## config.mk

```make
export PLATFORM = asap7
export DESIGN_NAME = serial_subtractor
export DESIGN_NICKNAME = d
export VERILOG_FILES = /design/src/rtl/serial_subtractor.sv
export SDC_FILE = /design/constraint.sdc
export NUM_CORES = 1
export LEC_CHECK = 0
export ABC_AREA = 0
export BUFFER_PORTS_ARGS = -buffer_cell BUFx2_ASAP7_75t_R
export CAP_MARGIN = 20
export CORE_MARGIN = 1
export CORE_UTILIZATION = 61
export CORNER = TC
export CTS_CLUSTER_DIAMETER = 50
export DETAILED_ROUTE_END_ITERATION = 12
export GPL_TIMING_DRIVEN = 0
export PLACE_DENSITY_LB_ADDON = 0.05
export SLEW_MARGIN = 20
export SYNTH_ARGS = -nofsm -noshare
export SYNTH_HDL_FRONTEND = slang
export SYNTH_SLANG_ARGS = --single-unit
```

## constraint.sdc

```tcl
# times in ps, capacitances in fF
create_clock -name clk -period 491 [get_ports clk]
set_clock_uncertainty 15 [all_clocks]
set_input_delay 73.65 -clock clk [delete_from_list [all_inputs] [get_ports clk]]
set_output_delay 73.65 -clock clk [all_outputs]
set_load 0.5 [all_outputs]
```

## src/rtl/serial_subtractor.sv

```systemverilog
// Bit-serial N-bit subtractor: one full-subtractor cell, registered borrow, LSB first.
// Optional signed-overflow output enabled by defining SERIAL_SUB_OVF_EN.
module serial_subtractor #(
    parameter int WIDTH = 8
) (
    input  logic             clk,
    input  logic             rst,
    input  logic             start,
    input  logic [WIDTH-1:0] a,
    input  logic [WIDTH-1:0] b,
    output logic             busy,
    output logic             done,
    output logic [WIDTH-1:0] diff,
    output logic             borrow
`ifdef SERIAL_SUB_OVF_EN
    ,
    output logic             ovf
`endif
);

    localparam int CNT_W = $clog2(WIDTH);

    typedef enum logic [1:0] {
        S_IDLE = 2'd0,
        S_RUN  = 2'd1,
        S_DONE = 2'd2
    } state_t;

    state_t             state_q, state_d;
    logic [WIDTH-1:0]   sa_q, sa_d;
    logic [WIDTH-1:0]   sb_q, sb_d;
    // Only WIDTH-1 processed bits are kept; the final bit goes straight into diff.
    logic [WIDTH-2:0]   sd_q, sd_d;
    logic               bq_q, bq_d;
    logic [CNT_W-1:0]   cnt_q, cnt_d;
    logic               busy_q, busy_d;
    logic               done_q, done_d;
    logic [WIDTH-1:0]   diff_q, diff_d;
    logic               borrow_q, borrow_d;
    logic               ovf_q, ovf_d;

    logic               bit_d;
    logic               borrow_nxt;
    logic               last_bit;
    logic [WIDTH-1:0]   sd_ext;

    always_comb begin
        bit_d      = sa_q[0] ^ sb_q[0] ^ bq_q;
        borrow_nxt = (~sa_q[0] & sb_q[0]) | (~(sa_q[0] ^ sb_q[0]) & bq_q);
        last_bit   = (cnt_q == CNT_W'(WIDTH - 1));
        sd_ext     = {bit_d, sd_q};

        state_d  = state_q;
        sa_d     = sa_q;
        sb_d     = sb_q;
        sd_d     = sd_q;
        bq_d     = bq_q;
        cnt_d    = cnt_q;
        busy_d   = 1'b0;
        done_d   = 1'b0;
        diff_d   = diff_q;
        borrow_d = borrow_q;
        ovf_d    = ovf_q;

        case (state_q)
            S_IDLE, S_DONE: begin
                if (start) begin
                    sa_d    = a;
                    sb_d    = b;
                    bq_d    = 1'b0;
                    cnt_d   = '0;
                    busy_d  = 1'b1;
                    state_d = S_RUN;
                end else begin
                    state_d = S_IDLE;
                end
            end
            S_RUN: begin
                sa_d = sa_q >> 1;
                sb_d = sb_q >> 1;
                sd_d = sd_ext[WIDTH-1:1];
                bq_d = borrow_nxt;
                if (last_bit) begin
                    // On the last cycle sa_q[0]/sb_q[0] are the operand sign bits.
                    diff_d   = sd_ext;
                    borrow_d = borrow_nxt;
                    ovf_d    = (sa_q[0] ^ sb_q[0]) & (sa_q[0] ^ bit_d);
                    done_d   = 1'b1;
                    state_d  = S_DONE;
                end else begin
                    cnt_d  = cnt_q + CNT_W'(1);
                    busy_d = 1'b1;
                end
            end
            default: state_d = S_IDLE;
        endcase
    end

    always_ff @(posedge clk) begin
        if (rst) begin
            state_q  <= S_IDLE;
            sa_q     <= '0;
            sb_q     <= '0;
            sd_q     <= '0;
            bq_q     <= 1'b0;
            cnt_q    <= '0;
            busy_q   <= 1'b0;
            done_q   <= 1'b0;
            diff_q   <= '0;
            borrow_q <= 1'b0;
            ovf_q    <= 1'b0;
        end else begin
            state_q  <= state_d;
            sa_q     <= sa_d;
            sb_q     <= sb_d;
            sd_q     <= sd_d;
            bq_q     <= bq_d;
            cnt_q    <= cnt_d;
            busy_q   <= busy_d;
            done_q   <= done_d;
            diff_q   <= diff_d;
            borrow_q <= borrow_d;
            ovf_q    <= ovf_d;
        end
    end

    assign busy   = busy_q;
    assign done   = done_q;
    assign diff   = diff_q;
    assign borrow = borrow_q;
`ifdef SERIAL_SUB_OVF_EN
    assign ovf    = ovf_q;
`else
    logic unused_ovf;
    assign unused_ovf = ovf_q;
`endif

endmodule

```

Word level (Yosys, flattened, before mapping)
Index checks and enable logic that the tools add are counted.
- flip-flop bits (word level): 40
- latch bits: 0
- memory bits (writable): 0
- ROM bits: 0
- memories kept: 0
- add/sub/neg operators: 1
- multipliers: 0
- div/mod/pow operators: 0
- magnitude comparators: 0
- equal/unequal tests: 6
- shifts and indexed selects: 0
- multiplexer cells: 16
- bitwise logic cells: 8
- reduce and logical (&&, ||, !) cells: 7
- operators with widths (kind ; count):
    8-bit case mux with 2 select lines ; 2
    8-bit 2-to-1 mux ; 2
    3-bit 2-to-1 mux ; 2
    2-bit != test, second input constant ; 3
    3-bit case mux with 2 select lines ; 1
    1-bit 2-to-1 mux ; 5
    1-bit case mux with 2 select lines ; 2
    2-bit case mux with 2 select lines ; 1
    2-bit AND reduction ; 2
    2-bit OR reduction ; 2
    3-bit by 1-bit adder with 3-bit output, second input constant ; 1
    3-bit equality test, second input constant ; 1
    1-bit NOT ; 3
    3-bit AND reduction ; 1
    1-bit AND ; 2
    2-bit by 1-bit equality test with 1-bit output, second input constant ; 1
    2-bit equality test, second input constant ; 1
    2-bit logical NOT ; 1
    2-bit 2-to-1 mux ; 1
    2-bit nonzero test ; 1
    1-bit bitwise XOR ; 2
    1-bit OR ; 1

Longest topological paths before layout
- depth after elaboration: 5
- gate-level depth with buffers: 5

Least setup slack after synthesis
Ideal clock, no wire load.
- path kind: flip-flop to flip-flop
- start point: register state_q[1]
- end point: register diff_q[1], in the netlist diff[1]
- library setup time: 20.4 ps
- arrival time: 183.7 ps
- data required time: 455.6 ps
- path slack: 272.0 ps
- cell stages (with the launch flop): 5
- path buffers: 1
- period minus slack after synthesis: 219.0 ps
- cells stage by stage: DFFHQNx1 INVx2 OR5x1 BUFx6f AOI211x1
- word-level cells in the longest chain between the ends: 2
- RTL lines (element ; line ; source):
    from (decl) ; 29 ; state_t state_q, state_d;
    from (signal assigned) ; 113 ; state_q <= state_d;
    2-bit by 1-bit equality test with 1-bit output ; 65 ; case (state_q)
    2-bit AND reduction (no source line) ; n/a ;
    to (signal assigned) ; 121 ; diff_q <= diff_d;
    to (decl) ; 38 ; logic [WIDTH-1:0] diff_q, diff_d;
Every way passes these cells.
A chain may end at the register's enable or synchronous reset.

Final worst setup path
- start point: register state_q[1]
- end point: register borrow_q, in the netlist borrow
- word-level cells in the longest chain between the ends: 2
- RTL lines (element ; line ; source):
    2-bit by 1-bit equality test with 1-bit output ; 65 ;
    2-bit AND reduction (no source line) ; n/a ;
    to (signal assigned) ; 122 ; borrow_q <= borrow_d;
    to (decl) ; 39 ; logic borrow_q, borrow_d;
Every way passes these cells.

==> summary.txt <==
Slew HR = 76.8%
final setup fails = 0
final hold slack = 38.3 ps
Post-CTS Setup Bufs = 0
first-pass GRT wire length = 851 um
row count = 24
Final Hold Viols = 0
fin. max-slew vios = 0
r2r startpoint = state_q[1]$_SDFFE_PP0P_
startpoint types = register
crit-path max FO = 10
synth top area cells = DFFHQNx1, AOI211x1, OA211x2
flop-to-flop setup slack = 254 ps
Overall Global Routing Usage = 8.60%
total length of routed M3 wires = 234 um
sequential fraction of the synthesis area = 42.7%
Layout Nets = 255
synth unique cells = 28
Die W = 8.69 um
top_reg_cell synth = DFFHQNx1
Crit Path Class = reg -> reg
crit path cell chain = INVx2 -> OR5x1 -> BUFx6f -> AOI211x1
# resized after CTS = 0
IO Port Bufs = 29
Filler cells = 232
Worst-Margin Slew = 74.1 ps
Skew-Pair Late Insertion Delay = 53 ps
post-route clock period utilization = 48.2%
Detail Route Antenna Nets = 0
worst r2r path cells = 4
Hold Crit Depth = 3
Worst EP arrival = 260 ps
CP Depth = 4
average size of a mapped cell = 0.137 sq um
TritonCTS clock tree = built
top achievable clock speed = 4220 MHz
CP required = 515 ps
Max Cap Viol = 0
I/O pin count = 30
status = complete, no violations
core area = 43.0 sq um
Buf/Inv on CP = 2
DR WL M4 = 49 um
Post-Route Setup TNS = 0 ps
pin count of the biggest net entering global routing = 12
share of layout cells above drive strength 1 = 42.1%
Synth top cells by count = DFFHQNx1, INVx1, OA211x2, OA21x2, BUFx2
total die area = 75.5 sq um
Yosys reg bits = 40
gr ovfl total = 0
hold_buf cts = 0
WL M2 = 185 um
CTS buffer count = 5
Clock Sinks = 40
asr flop ratio synth = 0%
Post-Syn Instances = 199
RSZ-0062 raised after global routing = no
DRT iter0 DRCs = 35
Multi-input gate area = 12.7 sq um
register area = 11.7 sq um
top cell type's share of synthesized area = 42.7%
Reg clk slew, reported paths = 34 ps
Critical Path Sink Type = register
Hold Startpoint = b[7]
Critical-path top delay cell = DFFHQNx1
Post-Syn Area = 27.3 sq um
clk buf depth = 2
die height = 8.69 um
Remaining DRCs = 0
ant diodes = 0
PD cells = 5770 nW/um^2
RD Place Congestion = 0.522
Hold Crit Class = in -> reg
vias per cell = 6.94
VDD IR max = 0.00134 V
Leakage = 26.8 nW
RR Endpoint = borrow$_SDFFE_PP0P_
Syn. warnings = 1
Total Wirelength = 491 um
Yosys top cell by area = DFFHQNx1
Worst Hold Endpoint = sb_q[7]$_SDFFE_PP0P_
wire length per cell = 1.73 um
vias in the first global route = 1982
CP delay by family, top = flip-flops
CP peak stage delay = 80 ps
Initial Util = 63.4%
most common cell in the synthesized netlist = DFFHQNx1
DP HPWL = 366 um
CTS root buf = BUFx2
vias = 1965
min Tclk post-route = 237 ps
DRT Pass-1 Iters = 3
area grow syn2layout = 15.1%
syn nets = 219
CTS H-tree lvls = 2
## stage by stage
step / power [mW] / util, % / cells / setup slack [ps] / area [sq um]
after floorplan: 0.132 / - / 199 / 272 / 27.3
after global placement: 0.137 / 71.6 / 276 / 231 / 30.8
after detailed placement: 0.138 / 71.6 / 276 / 228 / 30.8
after CTS: 0.182 / 73.0 / 283 / 253 / 31.4
after global routing: 0.186 / 73.0 / 283 / 245 / 31.4
final: 0.181 / 73.0 / 283 / 254 / 31.4
## flip-flops by register name (all words and copies together), names as in the netlist
signal   count
diff         8
sa_q         8
state_q      2
done         1
busy         1
bq_q         1
borrow       1
cnt_q        3
sd_q         7
sb_q         8
## worst register-to-register path, stage by stage (launching register included)
cell	delay, ps
DFFHQNx1	80
INVx2	21
OR5x1	60
BUFx6f	29
AOI211x1	18
## cells by family after synthesis
group / after synthesis / share of synthesized area (%)
adder cells (fa/ha/maj): 1 / 0.747
XOR/XNOR: 1 / 0.587
AND/OR/NAND/NOR: 30 / 10.6
buffers and inverters: 52 / 10.8
flip-flops: 40 / 42.7
AO/OA/AOI/OAI: 75 / 34.6
## placed cells by master, fill, tap and decap left out, types with 2 or more instances in the layout
| cell type | count |
|---|---|
| BUFx2 | 51 |
| DFFHQNx1 | 40 |
| INVx1 | 31 |
| OA211x2 | 19 |
| OA21x2 | 18 |
| AO32x1 | 14 |
| AOI211x1 | 14 |
| AND3x1 | 9 |
| AND4x1 | 8 |
| NOR2x1 | 4 |
| AOI21x1 | 4 |
| INVx2 | 2 |
| NAND2x1 | 2 |
| AO21x1 | 2 |
| OR3x1 | 2 |
| BUFx4f | 2 |
## power breakdown
| part | switching [mW] | internal [mW] | leakage (nW) |
|---|---|---|---|
| Sequential | 0.00257 | 0.102 | 8.90 |
| Combinational | 0.0148 | 0.0141 | 17.3 |
| Clock | 0.0299 | 0.0178 | 0.614 |
| Total | 0.0473 | 0.134 | 26.8 |
## cell type report
cell class / instances / area share (%)
multi-input combinational: 107 / 40.4
sequential: 40 / 37.1
timing repair buffer: 29 / 6.73
buffer: 19 / 4.69
inverter: 33 / 4.69
tap: 48 / 4.45
clock buffer: 7 / 1.90
## layer usage
metal  vias up  part of all wire [%]  GRT usage (%)
M7           -                     0              0
M4          29                    10           3.19
M1         787                     -              -
M2        1030                    38           18.9
M5           0                   4.5           4.02
M3         119                    48           16.1
M6           0                     0              0
## how the worst max path moves through the flow
stage | start | slack (ps) | end
final | state_q[1]$_SDFFE_PP0P_ | 254 | borrow$_SDFFE_PP0P_
after global routing | state_q[1]$_SDFFE_PP0P_ | 245 | diff[3]$_SDFFE_PP0P_
after CTS | state_q[1]$_SDFFE_PP0P_ | 253 | borrow$_SDFFE_PP0P_
after detailed placement | start | 228 | sb_q[1]$_SDFFE_PP0P_
after global placement | start | 231 | sb_q[7]$_SDFFE_PP0P_
after floorplan | state_q[1]$_SDFFE_PP0P_ | 272 | diff[1]$_SDFFE_PP0P_
Power figures use the tool's default switching activity.
